<file path="src/rtl/sd_cmd_pkg.sv">
// Shared SD command-path definitions: receiver FSM encodings, frame lengths, CRC7 polynomial.
package sd_cmd_pkg;

   typedef enum logic [3:0] {
      IDLE       = 4'd0,
      WAIT_START = 4'd1,
      RECEIVE    = 4'd2,
      DONE       = 4'd3
   } rx_state_t;

   localparam int FRAME_SHORT = 48;
   localparam int FRAME_LONG  = 136;

   // CRC window in a long frame skips the 8 header bits and the 8 trailer bits
   localparam int CRC_LONG_SKIP = FRAME_LONG - 128;
   localparam int CRC_TAIL      = 8;

   localparam logic [6:0] CRC7_POLY = 7'h09;

endpackage

</file>
<file path="src/rtl/cmd_response_receiver_if.sv">
// Command-controller <-> response-receiver signal bundle.
interface cmd_response_receiver_if;
   logic         reset_wrapper;
   logic         enable_stp;
   logic         response_long;
   logic         cmd_pin_in;
   logic [135:0] pad_response;
   logic         reception_complete;
   logic         crc_error;

   modport master (
      output reset_wrapper, enable_stp, response_long, cmd_pin_in,
      input  pad_response, reception_complete, crc_error
   );

   modport slave (
      input  reset_wrapper, enable_stp, response_long, cmd_pin_in,
      output pad_response, reception_complete, crc_error
   );
endinterface

</file>
<file path="src/rtl/sd_crc7.sv">
// Serial CRC7 (x^7+x^3+1), one bit per clock; clear has priority over enable.
module sd_crc7
   import sd_cmd_pkg::*;
(
   input  logic       i_clk,
   input  logic       i_rst_n,
   input  logic       i_clr,
   input  logic       i_en,
   input  logic       i_bit,
   output logic [6:0] o_crc
);

   logic [6:0] r_crc;
   logic       w_fb;

   assign w_fb = i_bit ^ r_crc[6];

   always_ff @(posedge i_clk or negedge i_rst_n) begin
      if (!i_rst_n)   r_crc <= '0;
      else if (i_clr) r_crc <= '0;
      else if (i_en)  r_crc <= {r_crc[5:0], 1'b0} ^ (w_fb ? CRC7_POLY : 7'h00);
   end

   assign o_crc = r_crc;

endmodule

</file>
<file path="src/rtl/cmd_response_receiver.sv">
// SD CMD-line response receiver: detects the start bit, shifts in a 48/136-bit frame,
// checks CRC7 and end bit, and presents the frame until the controller drops enable.
module cmd_response_receiver
   import sd_cmd_pkg::*;
(
   input  logic                     sd_clock,
   input  logic                     reset,
   cmd_response_receiver_if.slave   bus
);

   localparam logic [7:0] LEN_S     = 8'(FRAME_SHORT);
   localparam logic [7:0] LEN_L     = 8'(FRAME_LONG);
   localparam logic [7:0] CRC_S_END = 8'(FRAME_SHORT - CRC_TAIL);
   localparam logic [7:0] CRC_L_BEG = 8'(CRC_LONG_SKIP);
   localparam logic [7:0] CRC_L_END = 8'(FRAME_LONG - CRC_TAIL);

   rx_state_t      r_state, w_state_nxt;
   logic [134:0]   r_shift;
   logic [7:0]     r_bit_cnt;
   logic           r_long;
   logic [135:0]   r_pad;
   logic           r_complete;
   logic           r_crc_err;

   logic [135:0]   w_shift_nxt;
   logic [7:0]     w_len;
   logic           w_last;
   logic           w_in_crc;
   logic           w_start;
   logic           w_crc_en;
   logic           w_crc_clr;
   logic           w_frame_err;
   logic [6:0]     w_crc;

   assign w_shift_nxt = {r_shift, bus.cmd_pin_in};
   assign w_len       = r_long ? LEN_L : LEN_S;
   // r_bit_cnt counts bits already taken, so the bit on the line now is r_bit_cnt+1
   assign w_last      = (r_bit_cnt == w_len - 8'd1);
   assign w_in_crc    = r_long ? (r_bit_cnt >= CRC_L_BEG && r_bit_cnt < CRC_L_END)
                               : (r_bit_cnt < CRC_S_END);
   assign w_start     = (r_state == WAIT_START) && bus.enable_stp && !bus.cmd_pin_in;

   // A short frame's start bit is already inside the CRC window; a long one's is not
   assign w_crc_en  = (w_start && !bus.response_long) ||
                      ((r_state == RECEIVE) && bus.enable_stp && w_in_crc);
   assign w_crc_clr = bus.reset_wrapper || (r_state == IDLE) || (r_state == DONE) ||
                      ((r_state == WAIT_START) && bus.cmd_pin_in);

   assign w_frame_err = (w_shift_nxt[7:1] != w_crc) || !w_shift_nxt[0];

   sd_crc7 u_crc (
      .i_clk   (sd_clock),
      .i_rst_n (reset),
      .i_clr   (w_crc_clr),
      .i_en    (w_crc_en),
      .i_bit   (bus.cmd_pin_in),
      .o_crc   (w_crc)
   );

   always_ff @(posedge sd_clock or negedge reset) begin
      if (!reset) r_state <= IDLE;
      else        r_state <= w_state_nxt;
   end

   always_comb begin
      w_state_nxt = r_state;
      if (bus.reset_wrapper) begin
         w_state_nxt = IDLE;
      end else begin
         case (r_state)
            IDLE:       if (bus.enable_stp) w_state_nxt = WAIT_START;
            WAIT_START: if (!bus.enable_stp) w_state_nxt = IDLE;
                        else if (!bus.cmd_pin_in) w_state_nxt = RECEIVE;
            RECEIVE:    if (!bus.enable_stp) w_state_nxt = IDLE;
                        else if (w_last) w_state_nxt = DONE;
            DONE:       if (!bus.enable_stp) w_state_nxt = IDLE;
            default:    w_state_nxt = IDLE;
         endcase
      end
   end

   always_ff @(posedge sd_clock or negedge reset) begin
      if (!reset) begin
         r_shift    <= '0;
         r_bit_cnt  <= '0;
         r_long     <= 1'b0;
         r_pad      <= '0;
         r_complete <= 1'b0;
         r_crc_err  <= 1'b0;
      end else if (bus.reset_wrapper) begin
         r_shift    <= '0;
         r_bit_cnt  <= '0;
         r_long     <= 1'b0;
         r_pad      <= '0;
         r_complete <= 1'b0;
         r_crc_err  <= 1'b0;
      end else begin
         case (r_state)
            WAIT_START: if (w_start) begin
               r_shift   <= {134'b0, bus.cmd_pin_in};
               r_bit_cnt <= 8'd1;
               r_long    <= bus.response_long;
            end
            RECEIVE: if (bus.enable_stp) begin
               r_shift   <= w_shift_nxt[134:0];
               r_bit_cnt <= r_bit_cnt + 8'd1;
               if (w_last) begin
                  r_pad      <= r_long ? w_shift_nxt : {88'b0, w_shift_nxt[47:0]};
                  r_complete <= 1'b1;
                  r_crc_err  <= w_frame_err;
               end
            end
            DONE: if (!bus.enable_stp) begin
               r_complete <= 1'b0;
               r_crc_err  <= 1'b0;
            end
            default: ;
         endcase
      end
   end

   assign bus.pad_response       = r_pad;
   assign bus.reception_complete = r_complete;
   assign bus.crc_error          = r_crc_err;

endmodule

</file>
<file path="src/flat_wrapper.sv">
// flat-port wrapper written by rule: the top's interface ports become plain ports
module cmd_response_receiver_flat import sd_cmd_pkg::*;
  (sd_clock, reset, bus_reset_wrapper, bus_enable_stp, bus_response_long, bus_cmd_pin_in, bus_pad_response, bus_reception_complete, bus_crc_error);
  cmd_response_receiver_if bus_i ();
  input  logic sd_clock;
  input  logic reset;
  input wire logic [$bits(bus_i.reset_wrapper)-1:0] bus_reset_wrapper;
  input wire logic [$bits(bus_i.enable_stp)-1:0] bus_enable_stp;
  input wire logic [$bits(bus_i.response_long)-1:0] bus_response_long;
  input wire logic [$bits(bus_i.cmd_pin_in)-1:0] bus_cmd_pin_in;
  output wire logic [$bits(bus_i.pad_response)-1:0] bus_pad_response;
  output wire logic [$bits(bus_i.reception_complete)-1:0] bus_reception_complete;
  output wire logic [$bits(bus_i.crc_error)-1:0] bus_crc_error;
  assign bus_i.reset_wrapper = bus_reset_wrapper;
  assign bus_i.enable_stp = bus_enable_stp;
  assign bus_i.response_long = bus_response_long;
  assign bus_i.cmd_pin_in = bus_cmd_pin_in;
  assign bus_pad_response = bus_i.pad_response;
  assign bus_reception_complete = bus_i.reception_complete;
  assign bus_crc_error = bus_i.crc_error;
  cmd_response_receiver u_core (.sd_clock(sd_clock), .reset(reset), .bus(bus_i));
endmodule
</file>
<file path="config.mk">
export PLATFORM = asap7
export DESIGN_NAME = cmd_response_receiver_flat
export DESIGN_NICKNAME = d
export VERILOG_FILES = /design/src/rtl/sd_cmd_pkg.sv /design/src/rtl/cmd_response_receiver_if.sv /design/src/rtl/sd_crc7.sv /design/src/rtl/cmd_response_receiver.sv /design/src/flat_wrapper.sv
export SDC_FILE = /design/constraint.sdc
export NUM_CORES = 1
export LEC_CHECK = 0
export BUFFER_PORTS_ARGS = -buffer_cell BUFx2_ASAP7_75t_R
export CAP_MARGIN = 20
export CORE_UTILIZATION = 55
export CORNER = TC
export CTS_BUF_LIST = BUFx2_ASAP7_75t_R BUFx4_ASAP7_75t_R BUFx8_ASAP7_75t_R
export CTS_CLUSTER_DIAMETER = 30
export DETAILED_ROUTE_END_ITERATION = 7
export PLACE_DENSITY_LB_ADDON = 0.05
export SLEW_MARGIN = 20
export SYNTH_ARGS = -nofsm -noshare
export SYNTH_HDL_FRONTEND = slang
export SYNTH_SLANG_ARGS = --single-unit
</file>
<file path="constraint.sdc">
# times in ps, capacitances in fF
create_clock -name sd_clock -period 320 [get_ports sd_clock]
set_clock_uncertainty 10 [all_clocks]
set_input_delay 16 -clock sd_clock [delete_from_list [all_inputs] [get_ports sd_clock]]
set_output_delay 16 -clock sd_clock [all_outputs]
set_load 1 [all_outputs]
</file>
==> results.yml, run 1 <==
outcome:
  outcome: "finished with violations"
  violations: "setup timing"
placement:
  dpl_cell_area_um2: 209.2
  gp_congestion: 0.5479
  dp_hpwl_mm: 2.169
  io_buffers: 143
logic_synthesis:
  synth_top_area_share_pct: 59.80
  yosys_warnings: 1
  synth-seq-cells: 291
  async_flop_share_pct: 100.0
  synth_area_leaders: "DFFASRHQNx1 (60%), OAI21x1 (8.7%), OAI22x1 (7.0%), OR3x1 (6.7%), INVx1 (3.7%)"
  ys_seq_area_share_pct: 59.80
  syn_area_um2: 184.5
  synth.most_common_cell: "DFFASRHQNx1"
  synth-main-ff-cell: "DFFASRHQNx1"
  synth_top_cell_by_area: "DFFASRHQNx1"
  avgSynthCellArea_um2: 0.1705
  synthDistinctLibCells: 30
  synthCells: 1082
  ys_top_cells_by_count: "DFFASRHQNx1 (291), INVx1 (158), OR3x1 (142), OAI21x1 (137), OAI22x1 (88)"
sta:
  layout_setup_ws_ps: -6.131
  finalHoldViolCount: 0
  fmax_mhz: 3066
  layout_min_cycle_time_ps: 326.1
  fin_crit_sh_pct: 101.9
  tightest_slew_ps: 184.3
  rsz0062_at_grt: "true"
  setup_violations: 71
  final_max_slew_viol_count: 0
  maxSlewHeadroom_pct: 42.42
drt:
  first_iter_violations: 397
  dr_wl_m4_um: 319
  avgViaCountPerCell: 7.052
  drtPass1Iterations: 4
  wl_m3_mm: 1.696
  vias: 11940
  wl_m2_mm: 1.260
  routed_wl_mm: 3.393
  post_drt_wl_per_cell_um: 2.004
  antenna_left: 0
  drc_errors: 0
run:
  max-cap-violations: 0
grt:
  grt_util_all_layers_pct: 9.771
  grt_pass1_wl_mm: 5.404
  grt_pass1_vias: 10840
  grt_max_degree: 76
  overflow: 0
cts:
  clockBufferDepth: 3
  cts.sinks: 291
  cts_htree_levels: 2
  cts.clk_slew.worst_paths_ps: 16
  cts.root.buffer_cell: "BUFx4"
  numCtsBuffers: 36
  clock_latency_ps: 93
  cts_tree: "done"
cells_and_area:
  stdcell_area_um2: 221.1
  drive_gt1_share_pct: 22.71
  nNetsFinal: 1543
  syn2layout_area_growth_pct: 19.87
  diodes: 0
  utilization_pct: 66.97
floorplan:
  initial_core_util_pct: 55.87
  coreArea_um2: 330.2
  fp-row-count: 67
  die_w_um: 20.31
  die_h_um: 20.31
  ios: 144
  die_area_um2: 412.6
worst_setup_path:
  path_max_fanout: 16
  slowest_delay_ps: 68
  crit_family: "simple AND/OR/NAND/NOR gates"
  cp.required_ps: 377
  critPathSlowestCell: "DFFASRHQNx1"
  arrival_ps: 383
  end_kind: "flip-flop"
  path_buf_inv: 2
  critPathKind: "flip-flop to flip-flop"
  startpoint_type: "flip-flop"
  reg2reg_setup_slack_ps: -6
  crit_chain: "AND2x2 -> AO22x2 -> AND5x2 -> INVx2 -> OR3x2 -> BUFx10 -> OAI22x1"
power_and_ir_drop:
  power.density_nw_per_um2: 6947
  leakage_nw: 158.9
  power.total_mw: 1.536
  peakVddDrop_v: 0.002553
hold_path:
  hp-class: "primary input to flip-flop"
## metal layers
metal	global-route usage [%]	share of wire, %	vias to the layer above
M2	23.60	37	6821
M1	-	-	4270
M6	0	0	0
M4	2.621	9.4	132
M5	2.338	3.4	0
M3	19.66	50	716
M7	0	0	-
## cell usage in the layout (no fill, tap or decap), drive strengths merged, types with 7 or more instances in the layout
cell and instances:
NOR2 7, OA211 52, OAI21 137, OR3 142, XOR2 8, OAI22 88
TIEHI 291, BUF 266, AND2 8, DFFASRHQN 291, NAND2 50, AO21 16
AND3 13, INV 164
## timing repair
action | CTS | global route
endpoints found under the setup margin | 58 | 186
hold buffers | 22 | 0
setup buffers | 1 | 1
hold endpoints to repair | 250 | 0
pin swaps | 2 | 1
cloned | 0 | 4
## worst paths after layout
path,depth (start not counted),startpoint,endpoint
max in group asynchronous,7,reset,u_core.r_shift[105]
max,7,u_core.r_bit_cnt[5],u_core.bus.pad_response[76]
min in group asynchronous,6,reset,u_core.bus.pad_response[12]
min reg2reg,1,u_core.r_shift[134],u_core.bus.pad_response[135]
max reg2reg,7,u_core.r_bit_cnt[5],u_core.bus.pad_response[76]
min,6,bus_reset_wrapper,u_core.r_shift[0]
## cell families (layout without fill, tap and decap cells)
| logic type | count (synthesis) | after routing | synth area share, % |
|---|---|---|---|
| buffers and inverters | 243 | 430 | 7.722 |
| AND/OR/NAND/NOR | 235 | 235 | 11.28 |
| AO/OA/AOI/OAI | 300 | 300 | 20.13 |
| other | 1 | 291 | 0.02371 |
| XOR/XNOR | 12 | 12 | 1.043 |
| flip-flops | 291 | 291 | 59.80 |
## state kept, by name (all words and copies together), names as in the netlist
register,cells
u_core.bus.crc_error,1
u_core.bus.pad_response,136
u_core.bus.reception_complete,1
u_core.r_bit_cnt,8
u_core.r_long,1
u_core.r_shift,135
u_core.r_state,2
u_core.u_crc.o_crc,7
## stage by stage
step | TNS (ps) | hold WS, ps | instances | setup slack, ps
final | -168.8 | 12.30 | 1693 | -6.131
after global placement | 0 | 16.28 | 1605 | 0.08069
after global routing | -1021 | 9.514 | 1693 | -14.27
after floorplan | 0 | -15.16 | 1372 | 0.5340
after CTS | 0 | 6.903 | 1688 | 1.217
after detailed placement | -17.39 | 16.02 | 1605 | -2.250
## worst register-to-register path: stages, from the launching register on
cell and delay (ps):
DFFASRHQNx1 68, AND2x2 28, AO22x2 26, AND5x2 43
INVx2 8, OR3x2 50, BUFx10 38, OAI22x1 30
## cell type report
class / count / area, um^2
Sequential cell: 291 / 110.3
Fill cell: 1733 / 109.1
Multi-Input combinational cell: 547 / 60.13
Timing Repair Buffer: 211 / 18.68
Tie cell: 291 / 12.73
Clock buffer: 55 / 8.034
Inverter: 159 / 6.998
Tap cell: 134 / 3.907
Clock inverter: 5 / 0.3353
## power by group
part / internal, mW / switching (mW) / total (mW)
combinational: 0.0203 / 0.0956 / 0.116
clock: 0.468 / 0.370 / 0.838
sequential: 0.581 / 0.000940 / 0.582
Power figures use the tool's default switching activity.
==> run 2, diff against run 1 <==
- CORE_UTILIZATION: 55 -> 60
- clock period: 320 -> 410 ps (I/O delays scaled with it)
==> run 2 against run 1 <==
  * The flow now finishes without violations
  * Maximum frequency shrank 10%
  * Clock-buffer cell count is 6 lower
  * Combinational power is 25% lower
  * Power decreased by 25%
  * Worst setup slack improved by 53 ps
  * Routed wire length down 3.8%
  * Register-to-register slack improved by 53 ps
  * Final area is 1.9% lower
  * Die area fell by 7.5%
  * Utilization is 4.8 points higher
  * Non-clock buffer count shrank 22
  * Critical endpoint is now u_core.bus.pad_response[77]
  * Highest routed layer unchanged
==> results.yml, run 2 (synthesis gave the netlist of run 1 again) <==
outcome:
  outcome: "finished, final reports clean"
drt:
  drc_errors: 0
  vias: 11860
  routed_wl_mm: 3.265
  drtPass1Iterations: 4
  post_drt_wl_per_cell_um: 1.965
  antenna_left: 0
  first_iter_violations: 408
  avgViaCountPerCell: 7.138
hold_path:
  hp-class: "primary input to async pin"
worst_setup_path:
  slowest_delay_ps: 91
  crit_chain: "AND2x2 -> AO22x2 -> AND5x1 -> INVx1 -> OR3x1 -> BUFx6f -> OAI22x1"
  reg2reg_setup_slack_ps: 47
  cp.required_ps: 466
  r2r_start: "u_core.r_bit_cnt[3]"
  end_kind: "flip-flop"
  crit_end: "u_core.bus.pad_response[77]"
  critPathSlowestCell: "DFFASRHQNx1"
  crit_family: "simple AND/OR/NAND/NOR gates"
  worstSetupPathDepth: 7
  rr_worst_depth: 7
  reg2reg_to: "u_core.bus.pad_response[77]"
  critPathKind: "flip-flop to flip-flop"
  crit_start: "u_core.r_bit_cnt[3]"
  path_max_fanout: 44
  startpoint_type: "flip-flop"
  path_buf_inv: 2
  arrival_ps: 419
floorplan:
  coreArea_um2: 302.3
  fp-row-count: 64
  initial_core_util_pct: 61.01
  die_area_um2: 381.6
  die_h_um: 19.53
  die_w_um: 19.53
  ios: 144
sta:
  final_max_slew_viol_count: 0
  setup_violations: 0
  finalHoldViolCount: 0
  tightest_slew_ps: 158.8
  layout_setup_ws_ps: 46.92
  fin_tns_setup_ps: 0
  fmax_mhz: 2754
  layout_min_cycle_time_ps: 363.1
  fin_crit_sh_pct: 88.56
  rsz0062_at_grt: "false"
  maxSlewHeadroom_pct: 50.37
cells_and_area:
  nFillCells: 1619
  nNetsFinal: 1520
  largest_reg_flops: 136
  stdcell_area_um2: 216.9
  syn2layout_area_growth_pct: 17.60
  diodes: 0
  layout_common_cells: "DFFASRHQNx1 (291), TIEHIx1 (291), BUFx2 (174)"
  drive_gt1_share_pct: 21.12
grt:
  overflow: 0
  grt_max_degree: 115
  grt_most_used_layer: "M2"
  grt_pass1_wl_mm: 5.356
  use_m2_pct: 25.43
  grt_use_m3_pct: 20.82
  grtUsagem4_pct: 2.727
  grt_util_all_layers_pct: 10.35
  grt_pass1_vias: 10810
placement:
  dpl_cell_area_um2: 207.1
  gp_congestion: 0.5405
  io_buffers: 143
  post-place-ws_ps: 58.60
  dp_hpwl_mm: 2.071
cts:
  numCtsBuffers: 35
  cts.clk_slew.worst_paths_ps: 16
  clockBufferDepth: 3
  cts_htree_levels: 2
  clock_latency_ps: 92
  cts.sinks: 291
  cts_tree: "done"
  cts.root.buffer_cell: "BUFx4"
power_and_ir_drop:
  swShare_pct: 31.03
  p_sw_mw: 0.3588
  internal-power_mw: 0.7973
  power_frac_comb_pct: 7.6
  leakage_nw: 149.5
  sequentialPowerShare_pct: 39.3
  p_clk_share_pct: 53.1
  peakVddDrop_v: 0.002203
  power.density_nw_per_um2: 5330
run:
  max-cap-violations: 0
-- run 2: changes by cell type in the layout (fill, tap and decap cells not counted), sizes merged --
cell / delta
INV: +3
BUF: -28
-- run 2: cell type report --
class	instances	area (um^2)	area share, %
Tie cell	291	12.73	5.867
Clock inverter	8	0.4811	0.2218
Multi-Input combinational cell	547	59.87	27.60
Sequential cell	291	110.3	50.85
Tap cell	128	3.732	1.721
Timing Repair Buffer	189	15.66	7.218
Clock buffer	49	7.188	3.313
Inverter	159	6.969	3.213
-- run 2: worst reg2reg max path, delay by kind of cell (launching register included) --
family,cells,stage delay (ps)
AND/OR/NAND/NOR,3,112
buffers and inverters,2,49
AO/OA/AOI/OAI,2,74
flip-flops,1,91
-- run 2: power groups by stage --
stage	registers (mW)	clock network (mW)	logic (mW)
after global routing	0.454	0.646	0.0933
after detailed placement	0.466	0	0.0813
final	0.455	0.614	0.0874
after floorplan	0.466	0	0.0601
after global placement	0.466	0	0.0810
after CTS	0.455	0.620	0.0854
-- run 2: how the worst min path moves through the flow --
stage | slack (ps) | depth (start not counted) | to
CTS | 4 | 5 | u_core.r_long
global route | 3 | 5 | u_core.r_long
global placement | 30 | 1 | u_core.bus.pad_response[11]
finish | 4 | 6 | u_core.bus.pad_response[13]
floorplan | -11 | 0 | u_core.bus.crc_error
detailed placement | 29 | 1 | u_core.bus.pad_response[12]
-- run 2: what timing repair did --
action / 4_1_cts / 5_1_grt
hold endpoints to repair: 129 / 0
setup buffers: 0 / 0
hold buffers: 23 / 0
-- run 2: metrics by stage --
| step | std cells | power, mW | utilization (%) | hold WS (ps) |
|---|---|---|---|---|
| 2_1_floorplan | 1372 | 0.5264 | - | -10.66 |
| 3_3_place_gp | 1581 | 0.5474 | 68.48 | 30.04 |
| 4_1_cts | 1661 | 1.160 | 71.61 | 4.296 |
| 5_1_grt | 1662 | 1.194 | 71.75 | 3.238 |
| 3_5_place_dp | 1581 | 0.5476 | 68.48 | 28.59 |
| 6_report | 1662 | 1.156 | 71.75 | 3.936 |
-- run 2: layer usage --
layer  part of all wire (%)  wire length (um)
M3                       51              1658
M6                        0                 0
M4                       11               346
M7                        0                 0
M5                      2.8                93
M2                       36              1167
==> run 3, diff against run 2 <==
- BUFFER_PORTS_ARGS: -buffer_cell BUFx2_ASAP7_75t_R -> default
- CELL_PAD_IN_SITES_DETAIL_PLACEMENT: default -> 0
- CELL_PAD_IN_SITES_GLOBAL_PLACEMENT: default -> 2
- CORE_UTILIZATION: 60 -> 50
- DONT_BUFFER_PORTS: default -> 1
- PLACE_DENSITY: default -> 0.89
- PLACE_DENSITY_LB_ADDON: 0.05 -> default
==> run 3 against run 2 <==
  * Final area shrank 3.7%
  * Clock power grew 10%
  * Utilization shrank 14 points
==> results.yml, run 3 (synthesis gave the netlist of run 1 again) <==
outcome:
  outcome: "finished, final reports clean"
floorplan:
  die_area_um2: 449.7
  fp-row-count: 70
  ios: 144
  die_h_um: 21.21
  coreArea_um2: 362.3
  die_w_um: 21.21
  initial_core_util_pct: 50.91
worst_setup_path:
  arrival_ps: 456
  path_max_fanout: 82
  crit_start: "u_core.r_state[0]"
  cp.required_ps: 469
  critPathKind: "flip-flop to flip-flop"
  r2r_start: "u_core.r_state[0]"
  end_kind: "flip-flop"
  startpoint_type: "flip-flop"
sta:
  tightest_slew_ps: 222.7
  finalHoldViolCount: 0
  maxSlewHeadroom_pct: 30.42
  fin_tns_setup_ps: 0
  fin_crit_sh_pct: 96.82
  setup_violations: 0
  fmax_mhz: 2519
  final_max_slew_viol_count: 0
  rsz0062_at_grt: "false"
  layout_min_cycle_time_ps: 396.9
placement:
  gp_congestion: 0.5409
  dp_hpwl_mm: 2.016
  io_buffers: 0
power_and_ir_drop:
  leakage_nw: 134.4
  peakVddDrop_v: 0.002095
  sequentialPowerShare_pct: 37.3
  power.density_nw_per_um2: 5845
  internal-power_mw: 0.8577
  swShare_pct: 29.75
  p_clk_share_pct: 55.5
  p_sw_mw: 0.3633
  power_frac_comb_pct: 7.2
drt:
  wl_m3_mm: 1.617
  drtPass1Iterations: 4
  antenna_left: 0
  first_iter_violations: 402
  post_drt_wl_per_cell_um: 2.162
  drc_errors: 0
  avgViaCountPerCell: 7.286
  routed_wl_mm: 3.329
  wl_m2_mm: 1.287
  dr.max_layer_used: "M5"
  dr_wl_m4_um: 329
  vias: 11220
cts:
  clockBufferDepth: 3
  cts.clk_slew.worst_paths_ps: 15
  cts_htree_levels: 2
  cts_setup_buffers: 0
  numCtsBuffers: 36
  cts.root.buffer_cell: "BUFx4"
  cts.sinks: 291
  hold_buffers: 27
  cts_tree: "done"
  clock_latency_ps: 94
grt:
  grt_pass1_vias: 10140
  grt_pass1_wl_mm: 5.350
  overflow: 0
  grt_util_all_layers_pct: 8.898
  grt_max_degree: 259
cells_and_area:
  syn2layout_area_growth_pct: 13.26
  nFillCells: 1929
  layout_common_cells: "DFFASRHQNx1 (291), TIEHIx1 (291), INVx1 (158)"
  register_area_um2: 110.3
  largest_reg_flops: 136
  diodes: 0
  multi_input_area_um2: 59.87
  utilization_pct: 57.67
  drive_gt1_share_pct: 13.57
  nNetsFinal: 1384
hold_path:
  min_from: "bus_reset_wrapper"
  hp-class: "primary input to flip-flop"
run:
  max-cap-violations: 0
[run 3: cell count changes in the layout (fill, tap and decap cells not counted)]
| cell | change |
|---|---|
| BUFx2 | -131 |
| INVx2 | -7 |
| BUFx8 | +5 |
| BUFx24 | +3 |
| BUFx10 | -2 |
| BUFx3 | -2 |
[run 3: power groups by stage]
stage               Combinational (mW)  Clock [mW]  Sequential (mW)
floorplan                       0.0601           0            0.466
global placement                0.0618           0            0.466
global route                    0.0943       0.712            0.455
detailed placement              0.0618           0            0.466
CTS                             0.0829       0.686            0.455
finish                          0.0882       0.678            0.455
[run 3: worst max-delay path: stages (launching register included)]
cell and delay (ps):
DFFASRHQNx1 80, OR3x1 52, AOI21x1 27, NOR2x1 28
BUFx6f 36, OR3x1 62, OAI21x1 10
[run 3: cell type report]
cell class	count	area share, %
sequential	291	52.80
multi-input combinational	547	28.65
tie	291	6.092
clock buffer	59	4.131
inverter	159	3.336
timing repair buffer	52	3.001
tap	140	1.954
clock inverter	1	0.03489
[run 3: final timing paths]
kind / endpoint / slack (ps) / cells past startpoint
worst max-delay path: u_core.r_shift[86] / 13 / 6
worst min-delay path: u_core.r_shift[48] / 9 / 5
worst max register to register: u_core.r_shift[86] / 13 / 6
worst min register to register: u_core.bus.pad_response[82] / 47 / 1
max in group asynchronous: u_core.bus.pad_response[71] / 168 / 9
min in group asynchronous: u_core.r_shift[9] / 12 / 7
[run 3: metal layers]
metal  global-route usage, %  vias up
M7                         0        -
M6                         0        0
M5                     2.000        0
M4                     3.114      114
M3                     17.43      604
M2                     21.43     6551
M1                         -     3952
[run 3: per-stage QoR]
step	instance area [um^2]	worst slack, ps	power (mW)	cells	hold WS [ps]
after floorplan	197.2	87.96	0.5264	1372	-10.66
after global placement	196.5	62.35	0.5281	1446	-4.743
after detailed placement	196.5	56.65	0.5281	1446	-5.754
after CTS	207.3	52.35	1.224	1533	0.2868
after global routing	208.9	18.42	1.261	1540	6.295
final	208.9	13.05	1.221	1540	8.738
